**src/rtl/mem_access_arbiter.sv**
```systemverilog
// mem_access_arbiter
//   Two-port round-robin arbiter in front of a single-port 64 x 32-bit
//   synchronous RAM. Each requester issues word or byte reads and writes.
//   The arbiter serialises the accesses and returns a one-cycle done pulse
//   to the requester that was served.
//
// Configuration macro:
//   MEM_BYTE_WRITE_EN  defined   : byte writes use read-modify-write
//                                  (RMW_ADDR -> RMW_DATA -> WR -> DONE).
//                      undefined : a byte write is rejected. It goes
//                                  IDLE -> DONE with err set, and the RAM
//                                  is not accessed.
//
// Ports:
//   clk_m            in   1   clock, rising edge
//   rst              in   1   synchronous active-high reset
//   req0/req1        in   1   request, held until done
//   we0/we1          in   1   1 = write, 0 = read
//   bm0/bm1          in   1   1 = byte access, 0 = word access
//   addr0/addr1      in   8   byte address ([7:2] word, [1:0] lane)
//   wdata0/wdata1    in   32  write data (byte writes use [7:0])
//   done             out  2   one-cycle completion pulse per requester
//   rd_data          out  32  last read result
//   err              out  1   rejected-request flag, pulses with done
//   ram_we           out  1   RAM write enable
//   ram_addr         out  6   RAM word address
//   ram_din          out  32  RAM write data
//   ram_dout         in   32  RAM read data, one cycle after ram_addr
module mem_access_arbiter (
  input  logic        clk_m,
  input  logic        rst,
  input  logic        req0,
  input  logic        req1,
  input  logic        we0,
  input  logic        we1,
  input  logic        bm0,
  input  logic        bm1,
  input  logic [7:0]  addr0,
  input  logic [7:0]  addr1,
  input  logic [31:0] wdata0,
  input  logic [31:0] wdata1,
  output logic [1:0]  done,
  output logic [31:0] rd_data,
  output logic        err,
  output logic        ram_we,
  output logic [5:0]  ram_addr,
  output logic [31:0] ram_din,
  input  logic [31:0] ram_dout
);

  typedef enum logic [2:0] {
    IDLE     = 3'd0,
    RD_ADDR  = 3'd1,
    RD_DATA  = 3'd2,
    WR       = 3'd3,
    DONE     = 3'd4
`ifdef MEM_BYTE_WRITE_EN
    ,
    RMW_ADDR = 3'd5,
    RMW_DATA = 3'd6
`endif
  } state_e;

  state_e      state_q;
  logic [1:0]  done_q;
  logic        err_q;
  logic [31:0] rd_data_q;
  logic        ram_we_q;
  logic [5:0]  ram_addr_q;
  logic [31:0] ram_din_q;
  logic        last_q;      // id of the most recent grant
  logic        id_q;        // id of the access in flight
  logic        bm_q;
  logic [1:0]  lane_q;
`ifdef MEM_BYTE_WRITE_EN
  logic [7:0]  wbyte_q;
`endif

  logic        gnt_d;
  logic        sel_we_d;
  logic        sel_bm_d;
  logic [7:0]  sel_addr_d;
  logic [31:0] sel_wdata_d;

  function automatic logic [1:0] id_onehot(input logic id);
    return id ? 2'b10 : 2'b01;
  endfunction

  function automatic logic [31:0] lane_extract(input logic [31:0] word,
                                               input logic [1:0]  lane);
    logic [7:0] b;
    case (lane)
      2'd0: b = word[7:0];
      2'd1: b = word[15:8];
      2'd2: b = word[23:16];
      2'd3: b = word[31:24];
    endcase
    return {24'h000000, b};
  endfunction

`ifdef MEM_BYTE_WRITE_EN
  function automatic logic [31:0] lane_merge(input logic [31:0] word,
                                             input logic [1:0]  lane,
                                             input logic [7:0]  b);
    logic [31:0] m;
    m = word;
    case (lane)
      2'd0: m[7:0]   = b;
      2'd1: m[15:8]  = b;
      2'd2: m[23:16] = b;
      2'd3: m[31:24] = b;
    endcase
    return m;
  endfunction
`endif

  // Round-robin: on a tie the port that was not served last wins.
  // last_q resets to 1, so port 0 wins the first tie.
  always_comb begin
    gnt_d = 1'b0;
    if (req0 && req1) begin
      gnt_d = ~last_q;
    end else if (req1) begin
      gnt_d = 1'b1;
    end
    sel_we_d    = gnt_d ? we1    : we0;
    sel_bm_d    = gnt_d ? bm1    : bm0;
    sel_addr_d  = gnt_d ? addr1  : addr0;
    sel_wdata_d = gnt_d ? wdata1 : wdata0;
  end

  always_ff @(posedge clk_m) begin
    if (rst) begin
      state_q    <= IDLE;
      done_q     <= 2'b00;
      err_q      <= 1'b0;
      rd_data_q  <= 32'h0;
      ram_we_q   <= 1'b0;
      ram_addr_q <= 6'h0;
      ram_din_q  <= 32'h0;
      last_q     <= 1'b1;
    end else begin
      case (state_q)
        IDLE: begin
          if (req0 || req1) begin
            id_q       <= gnt_d;
            last_q     <= gnt_d;
            bm_q       <= sel_bm_d;
            lane_q     <= sel_addr_d[1:0];
            ram_addr_q <= sel_addr_d[7:2];
            if (!sel_we_d) begin
              state_q <= RD_ADDR;
            end else if (!sel_bm_d) begin
              // Word write: the RAM is written in the very next cycle.
              ram_we_q  <= 1'b1;
              ram_din_q <= sel_wdata_d;
              state_q   <= WR;
            end else begin
`ifdef MEM_BYTE_WRITE_EN
              wbyte_q <= sel_wdata_d[7:0];
              state_q <= RMW_ADDR;
`else
              // Byte writes are not supported in this build: reject at once.
              done_q  <= id_onehot(gnt_d);
              err_q   <= 1'b1;
              state_q <= DONE;
`endif
            end
          end
        end
        RD_ADDR: begin
          state_q <= RD_DATA;
        end
        RD_DATA: begin
          rd_data_q <= bm_q ? lane_extract(ram_dout, lane_q) : ram_dout;
          done_q    <= id_onehot(id_q);
          state_q   <= DONE;
        end
`ifdef MEM_BYTE_WRITE_EN
        RMW_ADDR: begin
          state_q <= RMW_DATA;
        end
        RMW_DATA: begin
          ram_din_q <= lane_merge(ram_dout, lane_q, wbyte_q);
          ram_we_q  <= 1'b1;
          state_q   <= WR;
        end
`endif
        WR: begin
          ram_we_q <= 1'b0;
          done_q   <= id_onehot(id_q);
          state_q  <= DONE;
        end
        DONE: begin
          done_q  <= 2'b00;
          err_q   <= 1'b0;
          state_q <= IDLE;
        end
        default: begin
          state_q <= IDLE;
        end
      endcase
    end
  end

  assign done     = done_q;
  assign rd_data  = rd_data_q;
  assign err      = err_q;
  assign ram_we   = ram_we_q;
  assign ram_addr = ram_addr_q;
  assign ram_din  = ram_din_q;

endmodule

```
**config.mk**
```make
export PLATFORM = asap7
export DESIGN_NAME = mem_access_arbiter
export DESIGN_NICKNAME = d
export VERILOG_FILES = /design/src/rtl/mem_access_arbiter.sv
export SDC_FILE = /design/constraint.sdc
export NUM_CORES = 1
export LEC_CHECK = 0
export ABC_AREA = 1
export CORE_MARGIN = 3
export CORE_UTILIZATION = 57
export CORNER = WC
export DETAILED_ROUTE_END_ITERATION = 12
export DONT_BUFFER_PORTS = 1
export HOLD_SLACK_MARGIN = 10.0
export PLACE_DENSITY = 0.79
export REMOVE_ABC_BUFFERS = 1
export SYNTH_ARGS = -nofsm -noshare
export SYNTH_HDL_FRONTEND = slang
export SYNTH_SLANG_ARGS = --single-unit
export TNS_END_PERCENT = 5
```
**constraint.sdc**
```tcl
# times in ps, capacitances in fF
create_clock -name clk_m -period 370 [get_ports clk_m]
set_input_delay 37 -clock clk_m [delete_from_list [all_inputs] [get_ports clk_m]]
set_output_delay 37 -clock clk_m [all_outputs]
set_load 1 [all_outputs]
```
Word-level counts from Yosys, hierarchy flattened
Index checks and enable logic that the tools add are counted.
Storage, ports and cells
  bits of input ports: 120
  word-level logic and storage cells: 65
  memories kept: 0
  memory bits (writable): 0
  output and inout bits: 74
  latch bits: 0
  flip-flop bits (word level): 82
  ROM bits: 0
Cells by class
  shifts and indexed selects: 0
  magnitude comparators: 0
  multipliers: 0
  eq/ne operators: 11
  add/sub/neg operators: 0
  multiplexer cells: 26
  bitwise logic cells: 3
  div/mod/pow operators: 0
  reductions and logical operators: 14
Operator list (number)
  2-to-1 mux 32 bit: 2
  case mux 8 bit (4 select lines): 1
  AND reduction 4 bit: 4
  2-to-1 mux 1 bit: 10
  2-to-1 mux 2 bit: 5
  2-to-1 mux 3 bit: 3
  case mux 3 bit (3 select lines): 1
  2-to-1 mux 8 bit: 1
  inequality test 2 bit (second input constant): 4
  == test 3 x 2 -> 1 bit (second input constant): 2
  case mux 2 bit (3 select lines): 1
  == test 2 bit (second input constant): 2
  case mux 1 bit (2 select lines): 2
  nonzero test 2 bit: 2
  == test 3 x 1 -> 1 bit (second input constant): 1
  == test 3 bit (second input constant): 1
  logical NOT 3 bit: 1
  inverter 1 bit: 3
  AND reduction 3 bit: 1
  nonzero test 3 bit: 1
  == test 2 x 1 -> 1 bit (second input constant): 1
  logical NOT 2 bit: 1
  AND reduction 2 bit: 1
  OR reduction 2 bit: 1
  2 further kinds: 2

Logic depth before layout (Yosys ltp)
Gate-level depths: netlist (run 1).
  word-level depth: 7
  depth in mapped cells: 9
  mapped depth without buffers: 8

Least setup slack after synthesis (run 1)
No wires, ideal clock.
  path kind: reg2reg
  start: reg state_q[0]
  end: reg ram_din_q[10] (netlist: ram_din[10])
  stages on the path, launching flop included: 9
  data required time: 340.1 ps
  setup slack: -35.2 ps
  setup time: 29.9 ps
  period minus slack after synthesis: 405.2 ps
  data arrival time: 375.4 ps
  buffers on the path: 2
  cell sequence: DFFHQNx1 > NAND2x1 > NOR2x2 > AND2x4 > INVx2 > BUFx6f > BUFx2 > OAI21x1 > AOI21x1
On the way
  longest elaborated chain between the ends: 2
Ends and longest elaborated chain
  from (decl): line 64  | state_e state_q;
  from (signal assigned): line 134  | state_q <= IDLE;
  from (signal assigned): line 152  | state_q <= RD_ADDR;
  from (signal assigned): line 157  | state_q <= WR;
  logical NOT 3 bit: line 143  | case (state_q)
  AND reduction 4 bit (no source line)
  to (signal assigned): line 156  | ram_din_q <= sel_wdata_d;
  to (decl): line 70  | logic [31:0] ram_din_q;
Every way passes these cells.
A chain may end at the register's enable or synchronous reset.

Worst setup path after layout (run 1)
  start: reg last_q
  end: reg ram_din_q[6] (netlist: ram_din[6])
On the way
  longest elaborated chain between the ends: 5
  elaborated cells between the ends (all ways): 7
  those cells by class: 4 x mux; 2 x bitwise; 1 x reduce/logical
Ends and longest elaborated chain
  from (decl): line 71  | logic last_q;
  from (signal assigned): line 147  | last_q <= gnt_d;
  inverter 1 bit *: line 122  | gnt_d = ~last_q;
  2-to-1 mux 1 bit *: line 121  | if (req0 && req1) begin
  2-to-1 mux 1 bit: line 127  | sel_bm_d = gnt_d ? bm1 : bm0;
  inverter 1 bit (no source line)
  AND reduction 4 bit (no source line)
Every way passes the cells marked *; elsewhere a longest branch is shown, timed or not.

==> results of run 1 <==
-- metrics by stage --
step	util (%)	worst slack [ps]	TNS, ps	hold slack [ps]	instances
floorplan	-	-413	-22379	28.3	515
CTS	66.4	-7.09	-106	-67.3	718
detailed placement	59.4	-13.8	-330	36.4	621
global route	66.5	-28.8	-788	-71.6	718
finish	66.5	-9.93	-188	-66.1	718
global placement	59.4	-1.69	-21.8	35.9	621
-- logic make-up (layout without fill, tap and decap cells) --
| kind of cell | after synthesis | in the layout | share of synthesized area (%) |
|---|---|---|---|
| AOI/OAI and AO/OA | 230 | 230 | 35.8 |
| buffers and inverters | 156 | 220 | 13.9 |
| and+or+nand+nor | 108 | 108 | 15.4 |
| DFF | 82 | 82 | 34.9 |
-- registers in the layout (all words and copies together) (netlist names) --
register,cells
rd_data,32
done,2
id_q,1
err,1
ram_addr,6
ram_we,1
bm_q,1
ram_din,32
state_q,3
lane_q,2
last_q,1
-- routing by layer --
layer  GRT usage, %  routed length (µm)  part of all wire (%)
M2             14.0                 556                    30
M3             12.3                 724                    39
M4             8.47                 455                    24
M5             3.60                 139                   7.4
M6                0                   0                     0
M7                0                   0                     0
-- synthesized netlist by cell type --
library cell          instances  area (µm²)
NAND2x1_ASAP7_75t_R          30        2.62
BUFx4_ASAP7_75t_R             1       0.102
NAND2x2_ASAP7_75t_R          11        1.60
OAI22x1_ASAP7_75t_R           7        1.02
AND3x1_ASAP7_75t_R            1      0.0875
AO21x2_ASAP7_75t_R            1       0.102
BUFx2_ASAP7_75t_R            53        3.86
AO21x1_ASAP7_75t_R           86        7.52
NOR2x2_ASAP7_75t_R            3       0.437
OA21x2_ASAP7_75t_R           15        1.53
AOI211x1_ASAP7_75t_R          2       0.350
OAI21x1_ASAP7_75t_R          38        4.43
OA211x2_ASAP7_75t_R          24        2.80
BUFx6f_ASAP7_75t_R            3       0.437
INVx1_ASAP7_75t_R            92        4.02
BUFx5_ASAP7_75t_R             1       0.117
DFFHQNx1_ASAP7_75t_R         82        23.9
NOR2x1_ASAP7_75t_R           15        1.31
INVx2_ASAP7_75t_R             3       0.175
AND2x4_ASAP7_75t_R            1       0.146
BUFx12f_ASAP7_75t_R           3       0.787
AO22x1_ASAP7_75t_R            9        1.18
AOI21x1_ASAP7_75t_R          48        5.60
AND2x2_ASAP7_75t_R           44        3.85
NAND3x1_ASAP7_75t_R           3       0.481
-- cell usage in the layout (no fill, tap or decap), drive strengths merged --
cell	netlist	layout
DFFHQN	82	82
AO22	9	9
BUF	61	124
AND2	45	45
AOI21	48	48
OA211	24	24
OAI21	38	38
AOI211	2	2
NOR2	18	18
AND3	1	1
OA21	15	15
INV	95	96
AO21	87	87
NAND3	3	3
OAI22	7	7
NAND2	41	41
-- critical path, cell delays in order, from the launching register on --
cell and delay (ps):
DFFHQNx1_ASAP7_75t_R 95, OAI21x1_ASAP7_75t_R 47, BUFx4_ASAP7_75t_R 86, AND2x2_ASAP7_75t_R 50, AO21x1_ASAP7_75t_R 34, NAND2x2_ASAP7_75t_R 17
AOI21x1_ASAP7_75t_R 17
-- path summary, 6_finish.rpt --
kind,slack [ps],startpoint,to
setup / recovery,-10,last_q,ram_din[6]
hold / removal,-66,rst,ram_din[10]
hold reg to reg,100,err,err
setup reg to reg,-10,last_q,ram_din[6]
-- layout make-up --
cell class              instances  area, µm²  area share, %
clock inverters                 1     0.0729         0.0955
well taps                      78       2.27           2.98
inverters                      95       4.27           5.60
multi-input cells             338       35.1           46.0
repair buffers                110       9.07           11.9
clock buffers                  14       1.59           2.08
flip-flops and latches         82       23.9           31.3
-- power breakdown --
part	switching, mW	internal, mW	total [mW]
clock	0.0661	0.0607	0.127
combinational	0.148	0.114	0.262
sequential	0.0115	0.255	0.267
-- timing repair --
action	4_1_cts	5_1_grt
pin swaps	8	5
endpoints found under the setup margin	33	49
endpoints found under the hold margin	78	43
resized for setup	9	4
setup buffers	1	0
==> results.txt, run 1 <==
----------------------------------------------------
[Clocking]
  Post-CTS Hold Buffers ... about 80
  Clock-pin slew of the registers on the worst-case setup and hold paths ... about 34 ps
  Clock tree root driver cell ... BUFx4_ASAP7_75t_R
  Buffer depth of the longest clock path ... 2
  Sink Count ... between 80 and 90
  Clock buffers created by TritonCTS ... 9
  CTS tree ... done
  Clock latency reported for the late side of the worst-skew pair ... 92 ps
  CTS H-tree depth ... 3

[Worst setup path]
  Arrival time reported for the critical path endpoint ... approximately 450 ps
  Endpoint type of the worst setup path ... register
  CP Max Fanout ... 38
  Required arrival time at the worst endpoint ... ~440 ps
  Cell depth of the worst flop-to-flop path ... 6
  Critical path class ... reg2reg
  Type of origin of the critical path ... register

[Pwr]
  Worst IR Drop VDD ... 5.29 mV
  Total power ... 0.656 mW
  Leakage component of the power ... 888 nW
  P per Cell Area ... 8590 nW/µm²

[Route]
  # DRC ... 0
  DR WL/cell ... about 2.6 µm
  DR vias/cell ... 7.19
  Via Count ... 5,160
  Final Routed Wirelength ... 1880 µm
  Number of detailed-route iterations in the first pass ... 4
  DRC violation total after the first TritonRoute iteration ... 121
  Post-route antenna net violation count ... 0

[Placed design]
  HPWL reported at the end of detailed placement ... 1470 µm
  Global placement routability congestion ... 0.541
  Input/output buffers ... 0
  Post-DP Area ... between 60 and 70 µm²

[GRT]
  Wire length of the first global-routing pass ... between 2000 and 3000 µm
  Total congestion overflow ... 0
  Number of global-route vias before repair ... 4,867
  Largest net degree at the start of global routing ... 46
  Total routing resource utilization after global routing ... 7.63%

[Flow run]
  Max cap viols ... 0

[Synth]
  Post-synth design cell area ... between 60 and 70 µm²
  Yosys Warn Count ... 1
  Share of synthesized area occupied by flip-flops and latches ... 34.9%
  Count of distinct cell types in the synthesized netlist ... 25
  Number of instances in the synthesized netlist ... 576
  Post-synthesis area per instance ... 0.119 µm²
  Synth Register Bits ... between 80 and 90

[Worst hold path]
  Hold crit path type ... in2reg
  Hold path cells ... 1

[Floorplan]
  Die height ... 17.0 µm
  Number of rows created at floorplan ... 39
  DIE WIDTH ... 17.0 µm
  Initial Utilization ... between 50 and 60%
  Die ar. ... 288 µm²
  Number of I/O pins ... between 150 and 200
  Core outline area ... roughly 110 µm²

[Timing]
  Total count of max-transition violations in the final report ... 0
  Max Clock Freq ... roughly 2.6 GHz
  Final period util ... 103%
  Clock Skews ... 6.34 ps
  Final Worst Setup Slack ... -9.93 ps
  Number of endpoints with negative hold slack in the final report ... 40
  Worst hold slack ... -66.1 ps
  Final setup violation count ... 32
  Unrepaired setup endpoints after global routing ... yes
  Transition time at the pin with the least slew margin ... 127 ps
  Worst-case headroom to the max-slew limit ... 60.3%
  Clock period minus worst slack ... 380 ps

[Status]
  Run status ... complete, but fails checks
  Violated checks ... hold timing, setup timing

[Final layout]
  Final design area excluding fillers ... 76.3 µm²
  Share of post-route cells with drive strength above 1 ... 36.4%
  Filler instances ... 552
  Final net count ... 756
  Number of antenna repair diodes ... 0
  Synth-to-Final Area Change ... 11.4%

----------------------------------------------------
(Power assumes the default switching activity.)
==> inputs of run 2 (changes only) <==
- CORE_UTILIZATION: 57 -> 45
- CTS_BUF_LIST: unset -> BUFx8_ASAP7_75t_R
- PLACE_DENSITY: 0.79 -> 0.65
==> run 2 against run 1 <==
Net effect: sequential share of layout area up 0.47 points; register-to-register slack better by 10 ps; count of clock-buffer cells in the layout down 4; first-iteration DRC count up 12%; the flow finishes with violations (hold timing); critical path type unchanged; die area up 17%; flip-flop and latch count unchanged; critical endpoint is now ram_din[28].
==> results.txt, run 2 (synthesis gave the netlist of run 1 again) <==
----------------------------------------------------
[Status]
  Run status ... complete, but fails checks
  Violated checks ... hold timing

[Worst setup path]
  CP Max Fanout ... 33
  Worst setup path startpoint ... last_q
  Endpoint type of the worst setup path ... register
  Type of origin of the critical path ... register
  Cell mode on critical path ... AOI21x1_ASAP7_75t_R
  Required arrival time at the worst endpoint ... approximately 420 ps
  Arrival time reported for the critical path endpoint ... 424 ps
  CP peak stage delay ... 92 ps
  Library cell contributing the largest single delay on the critical path ... DFFHQNx1_ASAP7_75t_R
  Kind of cell adding the most delay to the critical path ... flip-flops
  Critical path class ... reg2reg
  Buffers plus inverters on the worst setup path ... 2
  Setup slack of the most critical reg-to-reg path ... 0.2 ps
  Startpoint of the most critical register-to-register path ... last_q
  Critical path cell sequence ... INVx1, NAND2x1, AOI21x1, NOR2x2, NAND2x2, BUFx10, OAI21x1, AOI21x1

[Final layout]
  Number of antenna repair diodes ... 0
  Final net count ... 726
  Leading cell type in the layout, fill and taps excluded ... INVx1_ASAP7_75t_R
  Share of post-route cells with drive strength above 1 ... 32.6%
  Highest-count cells in the layout ignoring fill and taps ... INVx1_ASAP7_75t_R (92), AO21x1_ASAP7_75t_R (86), DFFHQNx1_ASAP7_75t_R (82)
  Final design area excluding fillers ... between 70 and 80 µm²
  Synth-to-Final Area Change ... 9.77%
  Filler instances ... 757

[Timing]
  Clock Skews ... 4.51 ps
  Sum Neg Setup Slack ... 0 ps
  Worst hold slack ... -50.8 ps
  Max Clock Freq ... 2.70 GHz
  Clock period minus worst slack ... 370 ps
  Worst-case headroom to the max-slew limit ... 57.7%
  Unrepaired setup endpoints after global routing ... yes
  Transition time at the pin with the least slew margin ... 135 ps
  Final setup violation count ... 0
  Total count of max-transition violations in the final report ... 0
  Number of endpoints with negative hold slack in the final report ... 35
  Final period util ... 100%

[Clocking]
  Clock buffers created by TritonCTS ... 9
  Post-CTS setup buffer count ... 0
  Clock latency reported for the late side of the worst-skew pair ... 77 ps
  CTS H-tree depth ... 3
  Clock tree root driver cell ... BUFx8_ASAP7_75t_R
  Sink Count ... 82
  Clock-pin slew of the registers on the worst-case setup and hold paths ... 25 ps
  Buffer depth of the longest clock path ... 2
  CTS tree ... done

[Route]
  Post-route antenna net violation count ... 0
  Number of detailed-route iterations in the first pass ... 4
  DR vias/cell ... 7.06
  DR WL/cell ... 2.66 µm
  Via Count ... just under 5,000
  Routed wire length on M3 ... 701 µm
  M2 layer wirelength in the final routing ... 545 µm
  DRC violation total after the first TritonRoute iteration ... 136
  M4 routed WL ... 473 µm
  # DRC ... 0
  Final Routed Wirelength ... 1860 µm

[Placed design]
  Global placement routability congestion ... 0.541
  Input/output buffers ... 0
  HPWL reported at the end of detailed placement ... 1550 µm
  Post-DP Area ... ~70 µm²

[Pwr]
  Leakage component of the power ... 878 nW
  Worst IR Drop VDD ... 2.29 mV
  P per Cell Area ... roughly 9000 nW/µm²

[GRT]
  Total congestion overflow ... 0
  Number of global-route vias before repair ... roughly 4,600
  Largest net degree at the start of global routing ... 46
  Total routing resource utilization after global routing ... 6.57%
  Wire length of the first global-routing pass ... 2710 µm

[Floorplan]
  Die height ... 18.3 µm
  Die ar. ... 336 µm²
  Number of rows created at floorplan ... 44
  DIE WIDTH ... roughly 18 µm
  Number of I/O pins ... just under 200
  Initial Utilization ... about 47%
  Core outline area ... 146 µm²

[Worst hold path]
  Hold crit path type ... in2reg
  Hold Startpoint ... rst

[Flow run]
  Max cap viols ... 0

----------------------------------------------------
==> run 2: what timing repair did <==
item	CTS	global route
resized for setup	1	9
pin swaps	1	9
cloned	0	0
hold buffers	41	1
endpoints found under the hold margin	53	43
setup endpoints to repair	15	36
==> run 2: cell type report <==
type	count	area [µm²]	area share [%]
multi-input cells	338	35.2	46.8
flip-flops and latches	82	23.9	31.8
repair buffers	80	7.26	9.66
inverters	95	4.23	5.62
well taps	88	2.57	3.41
clock buffers	10	1.75	2.33
clock inverters	5	0.277	0.368
==> run 2: worst paths after layout <==
| path | cells past startpoint | to |
|---|---|---|
| setup / recovery | 8 | ram_din[28] |
| hold / removal | 1 | ram_din[16] |
| setup reg to reg | 8 | ram_din[28] |
| hold reg to reg | 3 | err |
==> run 2: power by group <==
| part | internal, mW | switching (mW) | leakage, nW |
|---|---|---|---|
| clock network | 0.0744 | 0.0704 | 36.2 |
| registers | 0.256 | 0.0110 | 218 |
| logic | 0.116 | 0.144 | 624 |
| total | 0.447 | 0.226 | 878 |
==> run 2: per-stage QoR <==
step / util (%) / total power [mW] / worst slack, ps / hold slack (ps) / cells
2_1_floorplan: - / 0.468 / -413 / 28.3 / 515
4_1_cts: 51.1 / 0.675 / 1.57 / -50.7 / 697
3_3_place_gp: 47.6 / 0.518 / 8.44 / 36.4 / 641
6_report: 51.4 / 0.674 / 0.151 / -50.8 / 698
3_5_place_dp: 47.6 / 0.520 / -1.98 / 36.4 / 641
5_1_grt: 51.4 / 0.701 / -11.2 / -53.6 / 698
==> run 2: routing by layer <==
| metal | vias up | share of wire, % | global-route usage [%] |
|---|---|---|---|
| M4 | 102 | 25 | 8.32 |
| M5 | 2 | 7.4 | 3.41 |
| M3 | 405 | 38 | 10.5 |
| M7 | - | 0 | 0 |
| M6 | 0 | 0 | 0 |
| M2 | 2507 | 29 | 10.8 |
| M1 | 1910 | - | - |
==> run 2: worst reg2reg max path: stages (launching register included) <==
cell and delay, ps:
DFFHQNx1_ASAP7_75t_R 92, INVx1_ASAP7_75t_R 26, NAND2x1_ASAP7_75t_R 26, AOI21x1_ASAP7_75t_R 32, NOR2x2_ASAP7_75t_R 28, NAND2x2_ASAP7_75t_R 26, BUFx10_ASAP7_75t_R 56, OAI21x1_ASAP7_75t_R 40
AOI21x1_ASAP7_75t_R 19
==> inputs of run 3 (changes only) <==
- ABC_AREA: 1 -> unset
==> run 3 against run 2 <==
Net effect: the run now ends clean; worst hold slack better by 64 ps; critical path depth down 2; sequential share of layout area decreased by 1.6 points; fmax grew 1.9%; clock power is 3% higher; total power down 13%; count of clock-buffer cells in the layout unchanged; register-to-register slack better by 7 ps; first-iteration DRC count shrank 18%; wire length is 12% higher; global-route usage increased by 0.49 points; largest power group unchanged; die area up 2.5%.
==> results.txt, run 3 <==
----------------------------------------------------
[Final layout]
  Highest-count cells in the layout ignoring fill and taps ... BUFx2_ASAP7_75t_R (86), INVx1_ASAP7_75t_R (84), DFFHQNx1_ASAP7_75t_R (81)
  Count of non-filler cells in the finished layout ... 712
  Area taken by multi-input logic gates ... 38.0 µm²
  Leading cell type in the layout, fill and taps excluded ... BUFx2_ASAP7_75t_R
  Sequential cell area ... around 24 µm²
  Share of post-route cells with drive strength above 1 ... 39.5%
  Synth-to-Final Area Change ... 11.6%
  Number of antenna repair diodes ... 0
  Final net count ... 738
  Filler instances ... 770

[Timing]
  Number of endpoints with negative hold slack in the final report ... 0
  Sum Neg Setup Slack ... 0 ps
  Unrepaired setup endpoints after global routing ... yes
  Final setup violation count ... 0
  Worst hold slack ... 12.8 ps
  Max Clock Freq ... 2.76 GHz
  Transition time at the pin with the least slew margin ... 213 ps
  Clock period minus worst slack ... 363 ps
  Total count of max-transition violations in the final report ... 0
  Final period util ... between 90% and 100%
  Worst-case headroom to the max-slew limit ... 33.6%
  Clock Skews ... 5.57 ps

[Worst setup path]
  Setup slack of the most critical reg-to-reg path ... 7 ps
  FF-to-FF End ... state_q[2]
  Arrival time reported for the critical path endpoint ... 419 ps
  Required arrival time at the worst endpoint ... 426 ps
  Startpoint of the most critical register-to-register path ... last_q
  Endpoint type of the worst setup path ... register
  Worst setup path startpoint ... last_q
  Critical path class ... reg2reg
  Cell depth of the worst flop-to-flop path ... 6
  CP Max Fanout ... 15
  Type of origin of the critical path ... register

[Synth]
  Number of instances in the synthesized netlist ... 563
  Yosys top cell by area ... DFFHQNx1_ASAP7_75t_R
  Yosys Warn Count ... 1
  Most used DFF post-synth ... DFFHQNx1_ASAP7_75t_R
  Count of distinct cell types in the synthesized netlist ... 24
  Post-synthesis area per instance ... between 0.1 and 0.15 µm²
  Most instantiated cells after synthesis ... INVx1_ASAP7_75t_R (85), DFFHQNx1_ASAP7_75t_R (82), AOI211x1_ASAP7_75t_R (65), BUFx2_ASAP7_75t_R (55), AO21x1_ASAP7_75t_R (54)
  Main area contributors after synthesis ... DFFHQNx1_ASAP7_75t_R (34%), AOI211x1_ASAP7_75t_R (16%), OA211x2_ASAP7_75t_R (7.2%), OA21x2_ASAP7_75t_R (7.0%), AO21x1_ASAP7_75t_R (6.7%)
  Post-synth design cell area ... 71.0 µm²
  Fraction of post-synthesis cell area in the top cell type by area ... ~34%
  Most instantiated library cell after synthesis ... INVx1_ASAP7_75t_R
  Asr flop ratio synth ... 0%
  Synth Register Bits ... 82
  Share of synthesized area occupied by flip-flops and latches ... 33.7%

[Clocking]
  Clock buffers created by TritonCTS ... 9
  Clock latency reported for the late side of the worst-skew pair ... 78 ps
  Buffer depth of the longest clock path ... 2
  Clock tree root driver cell ... BUFx8_ASAP7_75t_R
  Clock-pin slew of the registers on the worst-case setup and hold paths ... 27 ps
  CTS tree ... done
  Sink Count ... 82
  CTS H-tree depth ... 3

[Floorplan]
  Number of rows created at floorplan ... 45
  Die height ... 18.6 µm
  DIE WIDTH ... 18.6 µm
  Die ar. ... about 340 µm²
  Core outline area ... 152 µm²
  Number of I/O pins ... ~190
  Initial Utilization ... 46.7%

[Route]
  DRC violation total after the first TritonRoute iteration ... 112
  # DRC ... 0
  DR WL/cell ... 2.91 µm
  Post-route antenna net violation count ... 0
  DR vias/cell ... 7.58
  Via Count ... 5,399
  Final Routed Wirelength ... ~2100 µm
  Number of detailed-route iterations in the first pass ... 4

[GRT]
  Number of global-route vias before repair ... 5,081
  Wire length of the first global-routing pass ... 3030 µm
  Total congestion overflow ... 0
  Total routing resource utilization after global routing ... under 10%
  Largest net degree at the start of global routing ... 41

[Placed design]
  Input/output buffers ... 0
  Global placement routability congestion ... 0.574
  Number of cells in the design after placement ... ~630
  HPWL reported at the end of detailed placement ... around 1600 µm

[Pwr]
  Leakage component of the power ... 977 nW
  Worst IR Drop VDD ... 2.50 mV
  P per Cell Area ... ~7400 nW/µm²

[Status]
  Run status ... complete, no violations

[Worst hold path]
  Hold Path End ... ram_addr[5]
  Hold path cells ... 2
  Hold Startpoint ... addr0[7]
  Hold crit path type ... in2reg

[Flow run]
  Max cap viols ... 0

----------------------------------------------------
run 3: power breakdown:
part	total [mW]	leakage (nW)	internal, mW	switching (mW)
combinational	0.183	720	0.0840	0.0987
sequential	0.255	219	0.240	0.0143
clock	0.150	38.3	0.0759	0.0745
run 3: routing by layer:
metal  global-route usage [%]  part of all wire [%]  up-vias  wire length [µm]
M7                          0                     0        -                 0
M6                          0                  0.14        0                 3
M5                       3.33                   7.2        2               150
M4                       7.49                    23       88               477
M3                       10.7                    36      446               738
M2                       14.0                    34     2817               705
M1                          -                     -     2046                 -
run 3: critical path, cell delays in order, from the launching register on:
cell and delay (ps):
DFFHQNx1_ASAP7_75t_R 82, BUFx3_ASAP7_75t_R 40, OAI21x1_ASAP7_75t_R 38, BUFx3_ASAP7_75t_R 62, AO21x1_ASAP7_75t_R 39, OA211x2_ASAP7_75t_R 40
OA211x2_ASAP7_75t_R 37
run 3: stage by stage:
stage / worst slack, ps / utilization (%) / power [mW] / cell area, µm²
2_1_floorplan: -627 / - / 0.396 / 65.7
3_3_place_gp: 1.69 / 47.2 / 0.432 / 71.8
3_5_place_dp: 1.76 / 47.2 / 0.433 / 71.8
4_1_cts: 3.56 / 51.8 / 0.591 / 78.8
5_1_grt: -3.57 / 52.1 / 0.610 / 79.3
6_report: 7.17 / 52.1 / 0.589 / 79.3
run 3: cell type report:
class,count,area share (%)
multi-input combinational,333,48.0
sequential,82,30.2
timing repair buffer,106,11.1
tap,90,3.31
inverter,86,4.80
clock inverter,5,0.460
clock buffer,10,2.21
run 3: worst max path at each step:
stage	end	slack [ps]	cells after the start
floorplan	ram_din[0]	-627	4
global placement	ram_din[6]	2	6
CTS	ram_din[21]	4	6
finish	state_q[2]	7	6
detailed placement	ram_din[28]	2	6
global route	ram_din[22]	-4	6
run 3: timing repair:
action / 4_1_cts / 5_1_grt
endpoints found under the setup margin: 17 / 27
hold endpoints to repair: 64 / 0
pin swaps: 0 / 8
hold buffers: 66 / 0
setup buffers: 0 / 2
run 3: cell families (layout without fill, tap and decap cells):
kind of cell	after synthesis	in the layout	synth area share [%]
and+or+nand+nor	98	98	12.2
AOI/OAI and AO/OA	235	235	41.3
DFF	82	82	33.7
buffers and inverters	148	207	12.8
